[config.mk]
export PLATFORM = asap7
export DESIGN_NAME = pipeline_skid_register
export DESIGN_NICKNAME = d
export VERILOG_FILES = /design/src/rtl/pipeline_skid_register.sv
export SDC_FILE = /design/constraint.sdc
export NUM_CORES = 1
export LEC_CHECK = 0
export BUFFER_PORTS_ARGS = -buffer_cell BUFx2_ASAP7_75t_R
export CAP_MARGIN = 20
export CORE_UTILIZATION = 50
export CORNER = WC
export CTS_BUF_LIST = BUFx8_ASAP7_75t_R
export CTS_CLUSTER_DIAMETER = 50
export CTS_CLUSTER_SIZE = 24
export DETAILED_ROUTE_END_ITERATION = 16
export GPL_TIMING_DRIVEN = 0
export PLACE_DENSITY = 0.8
export SLEW_MARGIN = 20
export SYNTH_ARGS = -nofsm -noshare
export SYNTH_HDL_FRONTEND = slang
export SYNTH_SLANG_ARGS = --single-unit
[constraint.sdc]
# times in ps, capacitances in fF
create_clock -name clk -period 670 [get_ports clk]
set_clock_uncertainty 15 [all_clocks]
set_input_delay 33.5 -clock clk [delete_from_list [all_inputs] [get_ports clk]]
set_output_delay 33.5 -clock clk [all_outputs]
set_load 1 [all_outputs]
[src/rtl/pipeline_skid_register.sv]
// Elastic pipeline stage: valid/ready handshake backed by a main + skid register pair,
// with flush-to-bubble and a saturating count of downstream-ready-but-empty cycles.
module pipeline_skid_register #(
  parameter int              WIDTH     = 32,
  parameter logic [WIDTH-1:0] NOP_VALUE = '0,
  parameter int              CNT_W     = 16
) (
  input  logic             clk,
  input  logic             reset,
  input  logic             flush,
  input  logic             in_valid,
  output logic             in_ready,
  input  logic [WIDTH-1:0] in_data,
  output logic             out_valid,
  input  logic             out_ready,
  output logic [WIDTH-1:0] out_data,
  output logic [1:0]       occupancy,
  output logic [CNT_W-1:0] bubble_count
);

  typedef enum logic [1:0] {
    S_EMPTY = 2'd0,
    S_ONE   = 2'd1,
    S_FULL  = 2'd2
  } state_t;

  state_t             r_state;
  state_t             w_state_next;
  logic [WIDTH-1:0]   r_main;
  logic [WIDTH-1:0]   w_main_next;
  logic [WIDTH-1:0]   r_skid;
  logic [WIDTH-1:0]   w_skid_next;
  logic               r_in_ready;
  logic               r_out_valid;
  logic [1:0]         r_occupancy;
  logic [CNT_W-1:0]   r_bubble;

  logic w_in_fire;
  logic w_out_fire;
  logic w_bubble_sat;

  assign w_in_fire    = in_valid & r_in_ready;
  assign w_out_fire   = r_out_valid & out_ready;
  assign w_bubble_sat = &r_bubble;

  // Flush overrides the handshake; an accepted input in that cycle is a wrong-path bundle.
  always_comb begin
    w_state_next = r_state;
    w_main_next  = r_main;
    w_skid_next  = r_skid;
    if (flush) begin
      w_state_next = S_EMPTY;
      w_main_next  = NOP_VALUE;
      w_skid_next  = NOP_VALUE;
    end else begin
      case (r_state)
        S_EMPTY: begin
          if (w_in_fire) begin
            w_state_next = S_ONE;
            w_main_next  = in_data;
          end
        end
        S_ONE: begin
          if (w_in_fire && w_out_fire) begin
            w_main_next = in_data;
          end else if (w_in_fire) begin
            w_state_next = S_FULL;
            w_skid_next  = in_data;
          end else if (w_out_fire) begin
            w_state_next = S_EMPTY;
            w_main_next  = NOP_VALUE;
          end
        end
        S_FULL: begin
          if (w_out_fire) begin
            w_state_next = S_ONE;
            w_main_next  = r_skid;
            w_skid_next  = NOP_VALUE;
          end
        end
        default: begin
          w_state_next = S_EMPTY;
          w_main_next  = NOP_VALUE;
          w_skid_next  = NOP_VALUE;
        end
      endcase
    end
  end

  always_ff @(posedge clk or posedge reset) begin
    if (reset) begin
      r_state     <= S_EMPTY;
      r_main      <= NOP_VALUE;
      r_skid      <= NOP_VALUE;
      r_in_ready  <= 1'b1;
      r_out_valid <= 1'b0;
      r_occupancy <= 2'd0;
    end else begin
      r_state     <= w_state_next;
      r_main      <= w_main_next;
      r_skid      <= w_skid_next;
      r_in_ready  <= (w_state_next != S_FULL);
      r_out_valid <= (w_state_next != S_EMPTY);
      r_occupancy <= w_state_next;
    end
  end

  always_ff @(posedge clk or posedge reset) begin
    if (reset) begin
      r_bubble <= '0;
    end else if (out_ready && !r_out_valid && !w_bubble_sat) begin
      r_bubble <= r_bubble + CNT_W'(1);
    end
  end

  assign in_ready     = r_in_ready;
  assign out_valid    = r_out_valid;
  assign out_data     = r_main;
  assign occupancy    = r_occupancy;
  assign bubble_count = r_bubble;

endmodule

==> metrics, run 1 <==
H-tree Lvls=3; Syn Inst Count=400; DRT Pass-1 Iters=4; GP Congestion=0.539; Worst-Margin Slew=112 ps; global route overflow=0; RSZ-0062 raised after global routing=false; run status=completed; M4 wire length=128 um; Final Max Slew Viols=0; Core Area=119 um^2; final instance area=78.9 um^2; Synth area leader=DFFASRHQNx1; Fill cells=633; row cnt=40; Power Density=3820 nW/um^2; core occupancy in the finished layout=66.3%; Nets=656; Period Utilization, post-route=76.6%; n_diodes=0; Power Total=302 uW; Yosys Warn Count=1; final hold vios=0; critical path launch point type=register; Max VDD drop=2190 uV; Worst setup EP type=register; CP max stage delay=120 ps; total track usage=9.61%; Iteration-0 DRC Markers=198; # Max-Cap Violations=0; Placement Setup Slack=162 ps; total I/O pin count=89; DP HPWL=945 um; slew margin rel.=64.9%; wl on M2=437 um; Crit path top cell by count=OR5x1; synth cell count leaders=INVx1, DFFASRHQNx1, AO21x1; post-synthesis adder-cell area fraction=0%; most frequent cell after synthesis=INVx1; Cell Area, Synth=61.2 um^2; max frequency=1950 MHz; Area growth, synth to finish=29.0%; pin count of the biggest net entering global routing=30; Area contributors post-synth=DFFASRHQNx1, AOI22x1, OAI22x1, INVx1, OA211x2; DIE AREA=171 um^2; Yosys top cell area share=52.0%; crit-path cells=OR5x1, OR5x1, OR3x2, OR3x1, XNOR2x2; CP max FO=6; post-DR vias/cell=6.72; DP Area=74.4 um^2; Final ANT Viol Nets=0; worst path arrival time=545 ps; #FFs+latches synth=84; Die W=13.1 um; multi-input logic area=23.3 um^2; PostCTS Resize Cnt=0; leakage power=767 nW; DR WL M3=656 um; CTS Buffer Depth=2; worst-skew pair later-pin latency=76 ps; port bufs=87; count of cell types in the netlist=29; CTS clock-pin slew for the worst setup and hold paths=24 ps; total CTS buffers=9; storage element area=31.8 um^2; final worst setup slack=157 ps; Avg Cell Area, Syn=0.153 um^2; Worst EP required=702 ps; final wirelength=1.29 mm; Avg WL per Cell=1.84 um; vias in the first global route=4414; Clock Tree Root=BUFx8; Worst R2R Setup Slack=157 ps; first-pass GRT wire length=2.10 mm; CTS tree=built; post-synthesis xor/xnor area fraction=2.38%; share of cells above drive strength 1=37.0%; via count=4710; Compound-Gate Fraction of Synth Area=29.1%; Slowest-stage cell, CP=DFFASRHQNx1; DRC viols=0; Hold Path Class=in2reg; # clock sinks=84; initial core utilization=51.4%; Min Clock Period, post-route=513 ps; Final setup viols=0; critical path class=reg2reg; Top FF cell, synth=DFFASRHQNx1; largest family of logic cells by synthesized area=compound AO/OA/AOI/OAI gates; chip height=13.1 um; WHS=1.66 ps; sequential share of the synthesized area=52.0%; simple-gate share of the synthesized area=6.58%; ys async rst share=100%
==> cell usage in the layout, fill, tap and decap left out, types with 2 or more instances in the layout <==
cell type | netlist | final
OR4x1 | 4 | 4
INVx2 | 0 | 2
OR2x2 | 2 | 2
AND2x2 | 6 | 6
INVx1 | 89 | 88
BUFx16f | 0 | 2
OR3x1 | 6 | 6
OAI22x1 | 32 | 32
AOI22x1 | 32 | 32
NOR2x1 | 4 | 4
AND3x1 | 2 | 2
AO21x1 | 35 | 35
BUFx8 | 0 | 10
BUFx2 | 29 | 151
OA21x2 | 8 | 8
TIEHIx1 | 1 | 84
AOI21x1 | 2 | 2
DFFASRHQNx1 | 84 | 84
NAND2x1 | 9 | 9
OA211x2 | 33 | 33
XNOR2x2 | 8 | 8
OR5x1 | 4 | 4
==> report_power, final <==
part / leakage, nW / total [mW] / internal, mW / switching [mW]
combinational: 557 / 0.0993 / 0.0486 / 0.0501
sequential: 174 / 0.124 / 0.108 / 0.0166
clock: 35.5 / 0.0780 / 0.0406 / 0.0373
total: 767 / 0.302 / 0.197 / 0.104
==> cell type report <==
| cell class | instances | area share (%) |
|---|---|---|
| clock inverter | 3 | 0.240 |
| tap | 80 | 2.96 |
| buffer | 29 | 2.68 |
| timing repair buffer | 125 | 12.4 |
| multi-input combinational | 197 | 29.5 |
| tie | 84 | 4.65 |
| sequential | 84 | 40.3 |
| clock buffer | 10 | 2.22 |
| inverter | 89 | 4.99 |
==> state kept, by name (all words and copies together), names as in the netlist <==
| register | cells |
|---|---|
| occupancy | 2 |
| in_ready | 1 |
| bubble_count | 16 |
| r_skid | 32 |
| out_data | 32 |
| out_valid | 1 |
==> through the flow <==
| stage | TNS [ps] | std cells |
|---|---|---|
| after global placement | -51.4 | 650 |
| after floorplan | 0 | 483 |
| after global routing | 0 | 701 |
| after CTS | 0 | 701 |
| final | 0 | 701 |
| after detailed placement | 0 | 653 |
==> timing repair <==
item | 4_1_cts | 5_1_grt
setup buffers | 0 | 0
hold endpoints to repair | 89 | 0
hold buffers | 35 | 0
==> layer usage <==
layer  part of all wire, %  global-route usage, %  up-vias
M7                       0                      0        -
M1                       -                      -     1717
M2                      34                   21.2     2596
M3                      51                   19.5      328
M6                       0                      0        0
M4                     9.9                   2.60       69
M5                     5.4                   3.96        0
==> final timing paths <==
kind	from	endpoint	cells past startpoint
worst max register to register	bubble_count[1]	bubble_count[11]	5
min in group asynchronous	reset	r_skid[9]	4
worst max-delay path	bubble_count[1]	bubble_count[11]	5
max in group asynchronous	reset	r_skid[29]	6
worst min register to register	out_data[23]	out_data[23]	1
worst min-delay path	in_data[26]	out_data[26]	4
==> worst max-delay path, delay by kind of cell, from the launching register on <==
family	cells	cell delay [ps]
XOR/XNOR	1	44
flip-flops	1	120
AND/OR/NAND/NOR	4	304
==> kinds of logic after synthesis <==
family | Yosys count
compound gates | 146
buf+inv | 118
flops | 84
simple gates | 42
xor+xnor | 9
other cells | 1
Note: power is estimated with default switching activity, not from simulation.
==> run 2: changes to the inputs <==
clock period = 530 ps   (was 670 ps; I/O delays follow)
==> metrics, run 2 (synthesis gave the netlist of run 1 again) <==
run status=completed; Max VDD drop=2820 uV; Crit path top cell by count=OR5x1; H-tree Lvls=3; worst path arrival time=546 ps; DR WL M3=664 um; Final setup viols=0; n_diodes=0; leakage power=793 nW; worst-skew pair later-pin latency=76 ps; Area growth, synth to finish=32.6%; global route overflow=0; Slowest-stage cell, CP=DFFASRHQNx1; Core Area=119 um^2; vias in the first global route=4433; # clock sinks=84; commonest non-fill, non-tap cell in the layout=BUFx2; total CTS buffers=9; total I/O pin count=89; critical path class=reg2reg; DRT Pass-1 Iters=4; total track usage=9.58%; row cnt=40; CP max stage delay=120 ps; Clock Tree Root=BUFx8; via count=4849; CTS clock-pin slew for the worst setup and hold paths=24 ps; slew margin rel.=63.9%; CTS Buffer Depth=2; Final ANT Viol Nets=0; Worst setup EP type=register; Top Metal Used=M5; crit-path cells=OR5x1, OR5x1, OR3x2, OR3x1, XNOR2x2; Period Utilization, post-route=97.0%; Die W=13.1 um; most frequent cells in the layout=BUFx2, INVx1, DFFASRHQNx1, TIEHIx1, AO21x1; core occupancy in the finished layout=68.2%; Power Density=4730 nW/um^2; CTS tree=built; critical path launch point type=register; DRC viols=0; initial core utilization=51.4%; Nets=689; port bufs=87; wl on M2=430 um; post-DR vias/cell=6.59; DIE AREA=171 um^2; Iteration-0 DRC Markers=152; chip height=13.1 um; final wirelength=1.31 mm; max frequency=1940 MHz; RSZ-0062 raised after global routing=false; GP Congestion=0.518; Fill cells=611; share of cells above drive strength 1=40.2%; Avg WL per Cell=1.78 um; final hold vios=0; DP HPWL=915 um; Min Clock Period, post-route=514 ps; CP max FO=6; Worst-Margin Slew=115 ps; TNS Setup=0 ps; first-pass GRT wire length=2.07 mm; PostCTS Resize Cnt=0; M4 wire length=155 um; Worst EP required=561 ps; # Max-Cap Violations=0; pin count of the biggest net entering global routing=36; Hold Path Class=in2reg; Final Max Slew Viols=0
[run 2: timing repair]
| item | in CTS | in global routing |
|---|---|---|
| setup endpoints to repair | 0 | 2 |
| hold endpoints to repair | 67 | 0 |
| setup buffers | 0 | 1 |
| hold buffers | 68 | 0 |
[run 2: stage by stage]
step                      instances  setup WS, ps  instance area (um^2)  hold WS [ps]  power, mW
after floorplan                 483          38.9                  64.8          20.9      0.242
after global placement          650          24.5                  73.5          51.5      0.277
after detailed placement        652          16.7                  74.1          48.5      0.280
after CTS                       735          13.5                  81.1          3.95      0.385
after global routing            736          4.22                  81.1          2.30      0.399
final                           736          15.7                  81.1          5.94      0.384
[run 2: metal layers]
layer / global-route usage [%] / vias to the layer above
M6: 0 / 0
M3: 19.6 / 378
M7: 0 / -
M4: 2.98 / 68
M1: - / 1785
M2: 21.0 / 2618
M5: 3.61 / 0
[run 2: path summary, 6_finish.rpt]
check / endpoint / from / depth (start not counted) / slack, ps
worst min-delay path: occupancy[0] / out_ready / 3 / 6
worst min register to register: out_data[27] / out_data[27] / 1 / 67
worst max-delay path: bubble_count[11] / bubble_count[0] / 5 / 16
min in group asynchronous: bubble_count[15] / reset / 4 / 13
max in group asynchronous: in_ready / reset / 5 / 378
worst max register to register: bubble_count[11] / bubble_count[0] / 5 / 16
[run 2: cell type report]
class,count,area (um^2),share of cell area (%)
flip-flops and latches,84,31.8,39.2
multi-input cells,197,23.3,28.7
repair buffers,158,12.0,14.7
inverters,89,3.95,4.87
tie cells,84,3.67,4.53
well taps,80,2.33,2.88
plain buffers,29,2.11,2.61
clock buffers,9,1.57,1.94
clock inverters,6,0.394,0.485
[run 2: worst max-delay path, delay by kind of cell, from the launching register on]
family	cells	cell delay, ps
XOR/XNOR	1	45
flip-flops	1	120
AND/OR/NAND/NOR	4	303
[run 2: where the power goes]
part / internal [mW] / switching (mW)
Combinational: 0.0640 / 0.0650
Sequential: 0.136 / 0.0198
Clock: 0.0482 / 0.0500
==> run 3: changes to the inputs <==
clock period = 560 ps   (was 530 ps; I/O delays follow)
==> metrics, run 3 (synthesis gave the netlist of run 1 again) <==
DP HPWL=945 um; CP max stage delay=119 ps; DRT Pass-1 Iters=4; total CTS buffers=9; Int Pwr=238 uW; total track usage=9.78%; Max VDD drop=2640 uV; row cnt=40; Crit path top cell by count=OR5x1; RSZ-0062 raised after global routing=false; Final Max Slew Viols=0; chip height=13.1 um; n_diodes=0; Net Sw Frac=34.4%; Worst setup EP type=register; Avg WL per Cell=1.81 um; critical path class=reg2reg; total I/O pin count=89; CTS tree=built; worst path arrival time=544 ps; final non-filler cell total=733; initial core utilization=51.4%; via count=4835; Power Total=364 uW; critical path launch point type=register; Iteration-0 DRC Markers=184; Worst R2R Setup Slack=48 ps; commonest non-fill, non-tap cell in the layout=BUFx2; Min Clock Period, post-route=512 ps; Hold Path Class=in2reg; DRC viols=0; Slowest-stage cell, CP=DFFASRHQNx1; Period Utilization, post-route=91.5%; Top delay family on crit path=simple AND/OR/NAND/NOR gates; Nets=688; post-DR vias/cell=6.60; WHS=2.17 ps; Worst Path Buf+Inv=0; Crit path depth=5; CTS clock-pin slew for the worst setup and hold paths=22 ps; TNS Setup=0 ps; Comb pwr share=33.5%; leakage power=797 nW; CTS Buffer Depth=2; share of cells above drive strength 1=40.1%; Die W=13.1 um; pin count of the biggest net entering global routing=30; Placement Setup Slack=51.7 ps; GP Congestion=0.539; # Max-Cap Violations=0; worst-skew pair later-pin latency=76 ps; Final ANT Viol Nets=0; H-tree Lvls=3; Worst-Margin Slew=112 ps; sequential share of power=40.9%; Worst EP required=592 ps; CP max FO=6; Area growth, synth to finish=32.8%; most frequent cells in the layout=BUFx2, INVx1, DFFASRHQNx1, TIEHIx1, AO21x1; Worst Hold Depth=3; final hold vios=0; final wirelength=1.33 mm; Worst R2R Path Depth=5; vias in the first global route=4517; slew margin rel.=64.9%; Core Area=119 um^2; # clock sinks=84; dpl cells=653; global route overflow=0; Final setup viols=0; port bufs=87; final worst setup slack=47.6 ps; max frequency=1950 MHz; crit-path cells=OR5x1, OR5x1, OR3x2, OR3x1, XNOR2x2; NetSw=125 uW; Clock Tree Root=BUFx8; power share of the clock group=25.7%; Power Density=4470 nW/um^2; DIE AREA=171 um^2; run status=completed; first-pass GRT wire length=2.14 mm; PostCTS Resize Cnt=0
==> run 3: cell count changes in the layout (fill, tap and decap cells not counted), sizes merged <==
cell  previous run  this run
INV             95        92
==> run 3: metal layers <==
layer | global-route usage, % | routed length, um | vias to the layer above
M7 | 0 | 0 | -
M1 | - | - | 1781
M4 | 2.62 | 151 | 75
M3 | 19.8 | 672 | 374
M5 | 3.98 | 71 | 0
M6 | 0 | 0 | 0
M2 | 21.8 | 430 | 2605
==> run 3: layout make-up <==
class | instances | area, um^2
Tap cell | 80 | 2.33
Timing Repair Buffer | 157 | 12.1
Fill cell | 627 | 37.7
Multi-Input combinational cell | 197 | 23.3
Buffer | 29 | 2.11
Sequential cell | 84 | 31.8
Inverter | 89 | 3.94
Clock inverter | 3 | 0.190
Clock buffer | 10 | 1.75
Tie cell | 84 | 3.67
==> run 3: per-stage QoR <==
step                util, %  cell area [um^2]
finish                 68.3              81.3
global route           68.3              81.3
CTS                    68.2              81.1
detailed placement     62.6              74.4
global placement       61.8              73.5
floorplan                 -              64.8
==> run 3: tightest hold or removal path, delay by kind of cell <==
kind / cells / cell delay [ps]
simple gates: 1 / 33
compound gates: 1 / 15
buf+inv: 1 / 37
==> run 3: worst paths after layout <==
kind | start | to
worst max-delay path | bubble_count[1] | bubble_count[11]
min in group asynchronous | reset | bubble_count[2]
worst min register to register | out_data[23] | out_data[23]
worst min-delay path | flush | occupancy[1]
worst max register to register | bubble_count[1] | bubble_count[11]
max in group asynchronous | reset | r_skid[30]
==> run 3: power groups by stage <==
stage / logic [mW] / clock network [mW] / registers (mW)
2_1_floorplan: 0.0812 / 0 / 0.148
3_5_place_dp: 0.115 / 0 / 0.151
3_3_place_gp: 0.113 / 0 / 0.150
6_report: 0.122 / 0.0933 / 0.149
5_1_grt: 0.129 / 0.0990 / 0.150
4_1_cts: 0.122 / 0.0943 / 0.149
==> run 3: repair_timing <==
action / CTS / global route
setup buffers: 0 / 0
hold endpoints to repair: 89 / 2
hold buffers: 65 / 2
